**config.mk**
```make
export PLATFORM = ihp-sg13g2
export DESIGN_NAME = relu_layer_sequencer_flat
export DESIGN_NICKNAME = d
export VERILOG_FILES = /design/src/rtl/relu_layer_sequencer_if.sv /design/src/rtl/relu_layer_sequencer.sv /design/src/flat_wrapper.sv
export SDC_FILE = /design/constraint.sdc
export NUM_CORES = 1
export LEC_CHECK = 0
export BUFFER_PORTS_ARGS = -buffer_cell sg13g2_buf_2
export CAP_MARGIN = 40
export CELL_PAD_IN_SITES_DETAIL_PLACEMENT = 2
export CELL_PAD_IN_SITES_GLOBAL_PLACEMENT = 2
export CORE_ASPECT_RATIO = 0.9
export CORE_MARGIN = 20
export CORE_UTILIZATION = 38
export CTS_CLUSTER_SIZE = 4
export DETAILED_ROUTE_END_ITERATION = 8
export PLACE_DENSITY_LB_ADDON = 0.1
export SYNTH_ARGS = -nofsm -noshare
export SYNTH_HDL_FRONTEND = slang
export SYNTH_SLANG_ARGS = --single-unit
```
**constraint.sdc**
```tcl
create_clock -name clk -period 3.3 [get_ports clk]
set_input_delay 0.495 -clock clk [delete_from_list [all_inputs] [get_ports clk]]
set_output_delay 0.495 -clock clk [all_outputs]
set_load 0.02 [all_outputs]
```
**src/rtl/relu_layer_sequencer_if.sv**
```systemverilog
// relu_layer_sequencer_if: input-beat and output-vector handshake bundle for relu_layer_sequencer.
`ifndef N
`define N 16
`endif
interface relu_layer_sequencer_if #(parameter int SIZE = 3);
  logic                      in_valid;
  logic                      in_ready;
  logic [`N-1:0]             in_data;
  logic                      out_valid;
  logic                      out_ready;
  logic [SIZE-1:0][`N-1:0]   out_data;
  modport master (output in_valid, in_data, out_ready, input in_ready, out_valid, out_data);
  modport slave  (input in_valid, in_data, out_ready, output in_ready, out_valid, out_data);
endinterface

```
**src/rtl/relu_layer_sequencer.sv**
```systemverilog
// relu_layer_sequencer: collects Size serial words, applies ReLU, presents the vector in parallel.
// Optional ACT_BYPASS_EN adds a bypass port latched on start that stores elements unmodified.
`ifndef N
`define N 16
`endif
module relu_layer_sequencer #(
  parameter  int Size = 3,
  localparam int CW   = $clog2(Size + 1)
) (
  input  logic                      clk,
  input  logic                      rst_n,
  input  logic                      start,
  input  logic                      abort,
`ifdef ACT_BYPASS_EN
  input  logic                      bypass,
`endif
  relu_layer_sequencer_if.slave     bus,
  output logic                      busy,
  output logic                      done,
  output logic [CW-1:0]             neg_count
);
  typedef enum logic [1:0] {IDLE, FILL, HOLD} state_t;
  state_t state, nxt;
  logic [CW-1:0] cnt;
  logic [Size-1:0][`N-1:0] vec;
  logic beat, last, lin, go;
  assign go   = state == IDLE && start && !abort;
  assign beat = state == FILL && bus.in_valid && !abort;
  assign last = cnt == CW'(Size - 1);
  assign bus.out_data = vec;
`ifdef ACT_BYPASS_EN
  logic bypass_q;
  always_ff @(posedge clk or negedge rst_n)
    if (!rst_n) bypass_q <= 1'b0;
    else if (go) bypass_q <= bypass;
  assign lin = bypass_q;
`else
  assign lin = 1'b0;
`endif
  always_ff @(posedge clk or negedge rst_n)
    if (!rst_n) state <= IDLE;
    else state <= nxt;
  // abort outranks start, beats and the output handshake
  always_comb begin
    nxt = state;
    bus.in_ready = 1'b0;
    bus.out_valid = 1'b0;
    busy = state != IDLE;
    if (abort) nxt = IDLE;
    else if (state == IDLE) nxt = start ? FILL : IDLE;
    else if (state == FILL) nxt = beat && last ? HOLD : FILL;
    else nxt = bus.out_ready ? IDLE : HOLD;
    bus.in_ready = state == FILL;
    bus.out_valid = state == HOLD;
  end
  always_ff @(posedge clk or negedge rst_n)
    if (!rst_n) begin
      cnt <= '0;
      neg_count <= '0;
      vec <= '0;
      done <= 1'b0;
    end else begin
      done <= state == HOLD && bus.out_ready && !abort;
      if (go) begin
        cnt <= '0;
        neg_count <= '0;
      end else if (beat) begin
        cnt <= cnt + 1'b1;
        neg_count <= neg_count + CW'(bus.in_data[`N-1]);
      end else if (abort || (state == HOLD && bus.out_ready)) cnt <= '0;
      for (int i = 0; i < Size; i++)
        if (beat && cnt == CW'(i)) vec[i] <= bus.in_data[`N-1] && !lin ? '0 : bus.in_data;
    end
endmodule
```
**src/flat_wrapper.sv**
```systemverilog
// flat-port wrapper written by rule: the top's interface ports become plain ports
module relu_layer_sequencer_flat 
#(
  parameter  int Size = 3,
  localparam int CW   = $clog2(Size + 1)
)
  (clk, rst_n, start, abort, busy, done, neg_count, bus_in_valid, bus_in_data, bus_out_ready, bus_in_ready, bus_out_valid, bus_out_data);
  relu_layer_sequencer_if bus_i ();
  input  logic clk;
  input  logic rst_n;
  input  logic start;
  input  logic abort;
  output logic busy;
  output logic done;
  output logic [CW-1:0] neg_count;
  input wire logic [$bits(bus_i.in_valid)-1:0] bus_in_valid;
  input wire logic [$bits(bus_i.in_data)-1:0] bus_in_data;
  input wire logic [$bits(bus_i.out_ready)-1:0] bus_out_ready;
  output wire logic [$bits(bus_i.in_ready)-1:0] bus_in_ready;
  output wire logic [$bits(bus_i.out_valid)-1:0] bus_out_valid;
  output wire logic [$bits(bus_i.out_data)-1:0] bus_out_data;
  assign bus_i.in_valid = bus_in_valid;
  assign bus_i.in_data = bus_in_data;
  assign bus_i.out_ready = bus_out_ready;
  assign bus_in_ready = bus_i.in_ready;
  assign bus_out_valid = bus_i.out_valid;
  assign bus_out_data = bus_i.out_data;
  relu_layer_sequencer #(.Size(Size)) u_core (.clk(clk), .rst_n(rst_n), .start(start), .abort(abort), .bus(bus_i), .busy(busy), .done(done), .neg_count(neg_count));
endmodule
```
==> flow_summary.toml, run 1 <==
[critical_path]
startpoint_type = "register"
critPathSlowestCell = "dfrbpq_1"
reg2reg_from = "u_core.state[1]"
crit_chain = "nand2b_2 > inv_1 > buf_2"
slowest_delay_ns = 0.22
reg2reg_depth = 5
critPathRequiredTime_ns = 2.80
worst_ep_arrival_time_ns = 0.89
worstSetupPathType = "register to primary output"
r2r-end = "u_core.bus.out_data[12]"
ff2ff_setup_slack_ns = 2.06
cp-end-kind = "primary output"
crit_fanout = 6

[logic_synthesis]
syn_avg_cell_area_sq_um = 25.0
synth-seq-cells = 52
synth_comb_area_leader = "multiplexers"
synth_area_sq_um = 4010
synth_cell_types = 23
ys.flop_type = "dfrbpq_1"
synth_most_common_cell = "dfrbpq_1"
yosys_warnings = 1
yosys.area.top_type = "dfrbpq_1"
synth_top_area_share_pct = 63.6
yosys-top-cells-area = "dfrbpq_1 (64%), mux2_1 (22%), nor2b_1 (4.1%)"
ys_top_cells_by_count = "dfrbpq_1 (52), mux2_1 (48), nor2b_1 (18)"
syn_inst = 160
synth-xor-area-share_pct = 0
synthSimpleGateAreaFrac_pct = 8.83
synth_compound_area_share_pct = 1.95
synthMuxAreaShare_pct = 21.7
ys_seq_area_share_pct = 63.6

[floorplanning]
start_util_pct = 39.3
num_tap_cells = 0
die_x_um = 148
core_area_sq_um = 10200
num_io_pins = 76
die_h_um = 137
dieArea_sq_um = 20400
rows = 25

[clock_network]
postCtsHoldBufs = 0
cts_setup_buffers = 0
clkTransAtPathRegs_ns = 0.05
cts_sinks = 52
cts_made_buffers = 9
cts.repair.resized = 0
cts_root_buffer = "buf_4"
cts_tree = "done"
clockBufferDepth = 2
clock_latency_ns = 0.23
cts.htree.levels = 3

[power_and_ir_drop]
intPower_uw = 1160
pwr-share-clk_pct = 16.7
peakVddDrop_mv = 1.19
p_per_area_nw_per_um2 = 298
power.share.switching_pct = 19.3
p_switching_uw = 279
p_leak_uw = 0.360
seqPwrFrac_pct = 68.8
p_comb_share_pct = 14.5
total_power_uw = 1440

[timing]
max_freq_mhz = 722
period_share_pct = 41.9
finalHoldViolCount = 0
rsz0062_at_grt = "no"
finalClockSkew_ns = 0.00543
setup_viol = 0
maxSlewViolCount = 0
max_slew.worst_pin.slew_ns = 0.281
slew-limit-headroom_pct = 88.8
drv_fanout = 0
tns_ns = 0
layout_setup_ws_ns = 1.92
whs_ns = 0.323
period_needed_ns = 1.38

[routing]
route.detailed.drc = 0
drtAntennaViolNets = 0
route.metal4.wl_um = 13
wl_metal3_um = 3860
wl_metal2_um = 5050
wire_per_inst_um = 35.3
drt-total-wl_um = 8920
via_per_inst = 6.00
first_pass_iters = 4
drtIter0Drc = 69
route.vias.total = 1518

[hold_path]
hold_end = "u_core.bus.out_data[6]"
whs_path_depth = 1
hold_path_class = "register to register"
worstHoldStart = "u_core.bus.out_data[6]"

[placed_design]
io_buffers = 72
dp_slack_ns = 1.73
hpwl_um = 7170
place_congestion = 0.516
place_area_sq_um = 4680

[cells_and_area]
nNetsFinal = 273
diodes = 0
drive_gt1_share_pct = 33.2
area_growth_pct = 20.6
fin_area_sq_um = 4830

[grt]
grt_use_total_pct = 6.08
grt_pass1_vias = 1726
antenna_found_initial = 0
globalRouteOverflowTotal = 0
grt_pass1_wl_um = 13500
grt_max_degree = 9

[job]
maxCapViolCount = 0

[run_status]
status = "finished, final reports clean"
## power by group through the flow
stage	registers (uW)	clock network [uW]	logic, uW
after global routing	996	267	224
after CTS	992	249	213
after detailed placement	1000	0	212
final	990	241	209
after global placement	1000	0	206
after floorplan	1040	0	67.1
## routing by layer
metal	global-route usage (%)	share of wire, %	up-vias
Metal3	9.30	43	4
Metal5	0	0	-
Metal1	-	-	777
Metal4	0	0.15	0
Metal2	15.7	57	737
## cell usage in the layout, fill, tap and decap left out, drive strengths merged
master	n
a21o	1
a21oi	3
a221oi	2
buf	96
dfrbpq	52
inv	12
mux2	48
nand2	2
nand2b	4
nand3	1
nand4	3
nor2	1
nor2b	18
nor3	1
nor4	3
o21ai	1
or2	1
or3	1
tielo	3
## state kept, by name (all words and copies together) (netlist names)
| name | flops |
|---|---|
| u_core.done | 1 |
| u_core.neg_count | 2 |
| u_core.state | 2 |
| u_core.bus.out_data | 45 |
| u_core.cnt | 2 |
## logic make-up (layout without fill, tap and decap cells)
family	count (synthesis)	after routing
buffers and inverters	17	108
DFF	52	52
AOI/OAI and AO/OA	7	7
other	1	3
muxes	48	48
and+or+nand+nor	35	35
## through the flow
stage	utilization, %	instances
floorplan	-	162
global placement	45.8	240
detailed placement	45.8	240
CTS	47.3	253
global route	47.3	253
finish	47.3	253
## worst max-delay path: cells and delay by family (launching register included)
| kind | cells | cell delay (ns) |
|---|---|---|
| simple gates | 1 | 0.16 |
| flops | 1 | 0.22 |
| buf+inv | 2 | 0.28 |
## area by class of cell
| type | count | area [sq um] |
|---|---|---|
| Clock buffer | 9 | 131 |
| Clock inverter | 4 | 21.8 |
| Fill cell | 625 | 5380 |
| Inverter | 8 | 43.5 |
| Multi-Input combinational cell | 90 | 1300 |
| Sequential cell | 52 | 2550 |
| Tie cell | 3 | 21.8 |
| Timing Repair Buffer | 87 | 762 |
## worst max-delay path by stage
stage / startpoint / endpoint
floorplan: abort / u_core.bus.out_data[39]
detailed placement: abort / u_core.bus.out_data[37]
global route: u_core.state[1] / bus_in_ready
finish: u_core.state[1] / bus_in_ready
global placement: abort / u_core.bus.out_data[36]
CTS: u_core.state[1] / bus_in_ready
Power figures use the tool's default switching activity.
==> run 2: changes to the inputs <==
--- a/config.mk
+++ b/config.mk
@@ -5,13 +5,14 @@
 export SDC_FILE = /design/constraint.sdc
 export NUM_CORES = 1
 export LEC_CHECK = 0
+export ABC_AREA = 1
 export BUFFER_PORTS_ARGS = -buffer_cell sg13g2_buf_2
 export CAP_MARGIN = 40
 export CELL_PAD_IN_SITES_DETAIL_PLACEMENT = 2
 export CELL_PAD_IN_SITES_GLOBAL_PLACEMENT = 2
 export CORE_ASPECT_RATIO = 0.9
 export CORE_MARGIN = 20
-export CORE_UTILIZATION = 38
+export CORE_UTILIZATION = 30
 export CTS_CLUSTER_SIZE = 4
 export DETAILED_ROUTE_END_ITERATION = 8
 export PLACE_DENSITY_LB_ADDON = 0.1
==> constraint.sdc (replaced) <==
create_clock -name clk -period 1.2 [get_ports clk]
set_input_delay 0.18 -clock clk [delete_from_list [all_inputs] [get_ports clk]]
set_output_delay 0.18 -clock clk [all_outputs]
set_load 0.02 [all_outputs]
==> run 2 against run 1 <==
Compared with the run above: synthesized cell count is 70% higher; clock power grew to 2.8 times the previous value; clock skew hardly changed; count of clock-buffer cells in the layout stayed put; hold slack worse by 0.16 ns; total power grew to 2.7 times the previous value; combinational power grew to 2.5 times the previous value; area after synthesis is 11% higher; sequential power grew to 2.7 times the previous value; largest cell class unchanged; highest routed layer unchanged.
==> flow_summary.toml, run 2 <==
[cells_and_area]
drive_gt1_share_pct = 28.3
fillers = 981
diodes = 0
fin_area_sq_um = 5410
layout_common_cells = "buf_2 (79), nand2_1 (76), dfrbpq_1 (50), buf_1 (35), nand4_1 (30)"
largest_reg_flops = 45
area_growth_pct = 21.4
stdcell_count = 382
nNetsFinal = 402
mostFrequentLayoutCell = "buf_2"

[logic_synthesis]
yosys-top-cells-area = "dfrbpq_1 (57%), nand2_1 (12%), nand4_1 (7.3%)"
ys_seq_area_share_pct = 57.1
synth_most_common_cell = "nand2_1"
ys_top_cells_by_count = "nand2_1 (76), dfrbpq_1 (52), nand4_1 (30)"
yosys.area.top_type = "dfrbpq_1"
synth_area_sq_um = 4460
syn_avg_cell_area_sq_um = 16.4
yosys_warnings = 1
syn_inst = 272
synth_top_area_share_pct = 57.1
synth-seq-cells = 52
ys.flop_type = "dfrbpq_1"
synth_cell_types = 22

[routing]
route.detailed.drc = 0
first_pass_iters = 4
wire_per_inst_um = 29.8
route.vias.total = 2096
drtIter0Drc = 82
drtAntennaViolNets = 0
via_per_inst = 5.49
drt-total-wl_um = 11400

[floorplanning]
num_tap_cells = 0
core_area_sq_um = 14000
die_h_um = 156
dieArea_sq_um = 26200
start_util_pct = 31.7
num_io_pins = 76
die_x_um = 168
rows = 29

[critical_path]
slowest_delay_ns = 0.21
critPathSlowestCell = "dfrbpq_2"
crit_chain = "inv_4 > nand2_2 > nor3_2 > buf_1 > nand3_1 > buf_2 > buf_1 > nand2_1 > nand2_1"
startpoint_type = "register"
crit_fanout = 5
critPathRequiredTime_ns = 1.33
cp-end-kind = "register"
worst_ep_arrival_time_ns = 1.22
cpLargestDelayFamily = "simple AND/OR/NAND/NOR gates"
worstSetupPathType = "register to register"
critPathBufInv = 4

[timing]
maxSlewViolCount = 0
slew-limit-headroom_pct = 90.7
finalHoldViolCount = 0
setup_viol = 0
period_needed_ns = 1.09
finalClockSkew_ns = 0.00535
period_share_pct = 90.9
drv_fanout = 0
max_slew.worst_pin.slew_ns = 0.232
max_freq_mhz = 917

[clock_network]
cts_tree = "done"
cts_made_buffers = 9
clock_latency_ns = 0.23
cts_sinks = 52
cts.htree.levels = 3
clkTransAtPathRegs_ns = 0.05
cts_root_buffer = "buf_4"
clockBufferDepth = 2

[placed_design]
io_buffers = 72
place_area_sq_um = 5170
hpwl_um = 9190
place_congestion = 0.516
placed_cells = 363

[power_and_ir_drop]
peakVddDrop_mv = 7.14
p_leak_uw = 0.549
p_per_area_nw_per_um2 = 715

[grt]
grt_pass1_wl_um = 17100
antenna_found_initial = 0
grt_max_degree = 9
grt_use_total_pct = 5.95
grt_pass1_vias = 2348
globalRouteOverflowTotal = 0

[job]
maxCapViolCount = 0

[run_status]
status = "finished, final reports clean"

[hold_path]
hold_path_class = "input port to register"
[run 2: worst register-to-register path, delay by kind of cell (launching register included)]
kind          cells  stage delay, ns
buf+inv           4            0.36
flops             1            0.21
simple gates      5            0.41
[run 2: area by class of cell]
class	count	area, sq um	share of cell area [%]
Timing Repair Buffer	117	1040	19.2
Multi-Input combinational cell	171	1500	27.7
Clock inverter	4	21.8	0.402
Clock buffer	9	131	2.41
Tie cell	3	21.8	0.402
Inverter	26	147	2.72
Sequential cell	52	2550	47.1
[run 2: path summary, 6_finish.rpt]
kind / start / end / slack (ns) / cells after the start
max: u_core.state[1] / u_core.bus.out_data[0] / 0.11 / 9
min: bus_in_valid / u_core.cnt[0] / 0.16 / 3
max reg2reg: u_core.state[1] / u_core.bus.out_data[0] / 0.11 / 9
min reg2reg: u_core.bus.out_data[32] / u_core.bus.out_data[32] / 0.29 / 2
max in group asynchronous: rst_n / u_core.bus.out_data[23] / 0.66 / 3
min in group asynchronous: rst_n / u_core.bus.out_data[12] / 0.21 / 1
[run 2: metal layers]
layer   share of wire, %  up-vias  track usage (%)  routed length, um
Metal5                 0        -                0                  0
Metal4              0.13        0                0                 15
Metal3                46        5             9.47               5250
Metal2                54      962             15.0               6130
Metal1                 -     1129                -                  -
[run 2: timing repair]
action / in CTS / in global routing
setup buffers: 0 / 6
setup endpoints to repair: 0 / 36
resized for setup: 0 / 7
hold buffers: 0 / 0
[run 2: cells by family after synthesis]
kind of cell | Yosys count | share of synthesized area, %
compound gates | 18 | 3.79
buf+inv | 48 | 9.08
flops | 52 | 57.1
other cells | 1 | 0.163
simple gates | 152 | 29.5
xor+xnor | 1 | 0.326
[run 2: stage by stage]
step / setup TNS (ns) / hold slack [ns] / util, % / setup slack, ns / power [uW]
final: 0 / 0.160 / 38.5 / 0.109 / 3870
after global routing: -0.193 / 0.142 / 38.5 / -0.0476 / 4040
after CTS: 0 / 0.154 / 37.9 / 0.0384 / 3910
after detailed placement: 0 / 0.281 / 36.8 / 0.0564 / 3240
after global placement: 0 / 0.279 / 36.8 / 0.101 / 3230
after floorplan: 0 / 0.269 / - / 0.295 / 2960
[run 2: where the power goes]
part           total (uW)  internal, uW  switching (uW)
logic                 529           205             324
clock network         684           287             396
registers            2660          2590            68.7
==> run 3: changes to the inputs <==
--- a/config.mk
+++ b/config.mk
@@ -15,6 +15,7 @@
 export CORE_UTILIZATION = 30
 export CTS_CLUSTER_SIZE = 4
 export DETAILED_ROUTE_END_ITERATION = 8
+export MAX_ROUTING_LAYER = Metal4
 export PLACE_DENSITY_LB_ADDON = 0.1
 export SYNTH_ARGS = -nofsm -noshare
 export SYNTH_HDL_FRONTEND = slang
==> run 3 against run 2 <==
Compared with the run above: sequential share of layout area rose by 0.11 points; largest power group unchanged; die area did not move; critical path depth did not move; first-iteration DRC count rose by 4.9%; global-route usage rose by 2.3 points; cell area fell by 0.23%; core utilization fell by 0.090 points.
==> flow_summary.toml, run 3 (synthesized netlist as in run 2, its figures left out) <==
[run_status]
status = "finished, final reports clean"

[power_and_ir_drop]
seqPwrFrac_pct = 68.7
p_per_area_nw_per_um2 = 716
total_power_uw = 3870
intPower_uw = 3080
p_switching_uw = 787
p_comb_share_pct = 13.6
p_leak_uw = 0.549
pwr-share-clk_pct = 17.7
power.share.switching_pct = 20.3
peakVddDrop_mv = 7.09

[routing]
wire_per_inst_um = 29.8
drt-total-wl_um = 11400
route.vias.total = 2099
via_per_inst = 5.49
route.detailed.drc = 0
drtAntennaViolNets = 0
first_pass_iters = 4
drtIter0Drc = 86

[hold_path]
worstHoldStart = "bus_in_valid"
hold_path_class = "input port to register"

[cells_and_area]
mostFrequentLayoutCell = "buf_2"
nNetsFinal = 402
drive_gt1_share_pct = 28.5
stdcell_count = 382
diodes = 0
layout_common_cells = "buf_2 (81), nand2_1 (76), dfrbpq_1 (50), buf_1 (34), nand4_1 (30)"
area_growth_pct = 21.1
largest_reg_flops = 45

[grt]
grt_pass1_vias = 2361
grt_pass1_wl_um = 17200
grt_max_degree = 9
globalRouteOverflowTotal = 0
grt_use_total_pct = 8.30
antenna_found_initial = 0

[floorplanning]
num_io_pins = 76
dieArea_sq_um = 26200
core_area_sq_um = 14000
die_h_um = 156
start_util_pct = 31.7
rows = 29
die_x_um = 168
num_tap_cells = 0

[critical_path]
crit_fanout = 5
startpoint = "u_core.state[1]"
cp-end-kind = "register"
worst_ep_arrival_time_ns = 1.22
critPathRequiredTime_ns = 1.32
startpoint_type = "register"
reg2reg_from = "u_core.state[1]"
worstSetupPathType = "register to register"

[timing]
tns_ns = 0
period_needed_ns = 1.10
drv_fanout = 0
slew-limit-headroom_pct = 90.8
max_slew.worst_pin.slew_ns = 0.231
finalHoldViolCount = 0
finalClockSkew_ns = 0.00576
period_share_pct = 91.9
maxSlewViolCount = 0
max_freq_mhz = 907
setup_viol = 0

[placed_design]
io_buffers = 72
hpwl_um = 9190
place_congestion = 0.638
placed_cells = 363

[clock_network]
cts.htree.levels = 3
clock_latency_ns = 0.23
cts_root_buffer = "buf_4"
cts_sinks = 52
cts_made_buffers = 9
postCtsHoldBufs = 0
clockBufferDepth = 2
cts_tree = "done"
clkTransAtPathRegs_ns = 0.05

[job]
maxCapViolCount = 0
## run 3: cell count changes in the layout (fill, tap and decap cells not counted)
cell   change
buf_1      -1
buf_2      +2
buf_8      -1
## run 3: power groups by stage
stage          Combinational, uW  Sequential, uW  Clock (uW)
2_1_floorplan                173            2780           0
3_3_place_gp                 529            2700           0
3_5_place_dp                 540            2700           0
4_1_cts                      542            2660         705
5_1_grt                      587            2670         776
6_report                     526            2660         683
## run 3: repair_timing
| action | in CTS | in global routing |
|---|---|---|
| setup buffers | 0 | 6 |
| gates resized for setup | 0 | 7 |
| endpoints found under the setup margin | 0 | 35 |
## run 3: area by class of cell
type                            count  area [sq um]
Inverter                           26           147
Clock buffer                        9           131
Timing Repair Buffer              117          1030
Sequential cell                    52          2550
Clock inverter                      4          21.8
Fill cell                         985          8650
Multi-Input combinational cell    171          1500
Tie cell                            3          21.8
## run 3: per-stage QoR
step	setup slack (ns)	hold WS, ns	utilization, %	instance area, sq um
floorplan	0.295	0.269	-	4470
global placement	0.101	0.279	36.8	5170
detailed placement	0.0564	0.281	36.8	5170
CTS	0.0384	0.154	37.9	5330
global route	-0.0264	0.142	38.4	5400
finish	0.0976	0.163	38.4	5400
## run 3: worst paths after layout
check / slack [ns] / cells past startpoint / end
setup / recovery: 0.1 / 9 / u_core.bus.out_data[4]
hold / removal: 0.16 / 3 / u_core.cnt[0]
setup reg to reg: 0.1 / 9 / u_core.bus.out_data[4]
hold reg to reg: 0.29 / 2 / u_core.bus.out_data[32]
max in group asynchronous: 0.67 / 3 / u_core.bus.out_data[23]
min in group asynchronous: 0.21 / 1 / u_core.bus.out_data[12]
## run 3: critical path, cell delays in order (launching register included)
cell      delay (ns)
dfrbpq_2        0.21
inv_4           0.03
nand2_2         0.05
nor3_2          0.16
buf_1           0.11
nand3_1         0.12
buf_2           0.12
buf_2           0.09
nand2_1         0.04
nand2_1         0.05
## run 3: layer usage
| layer | vias up | track usage, % | wire length (um) |
|---|---|---|---|
| Metal5 | - | - | 0 |
| Metal4 | 0 | 0 | 47 |
| Metal3 | 9 | 9.64 | 5240 |
| Metal2 | 962 | 14.8 | 6100 |
| Metal1 | 1128 | - | - |
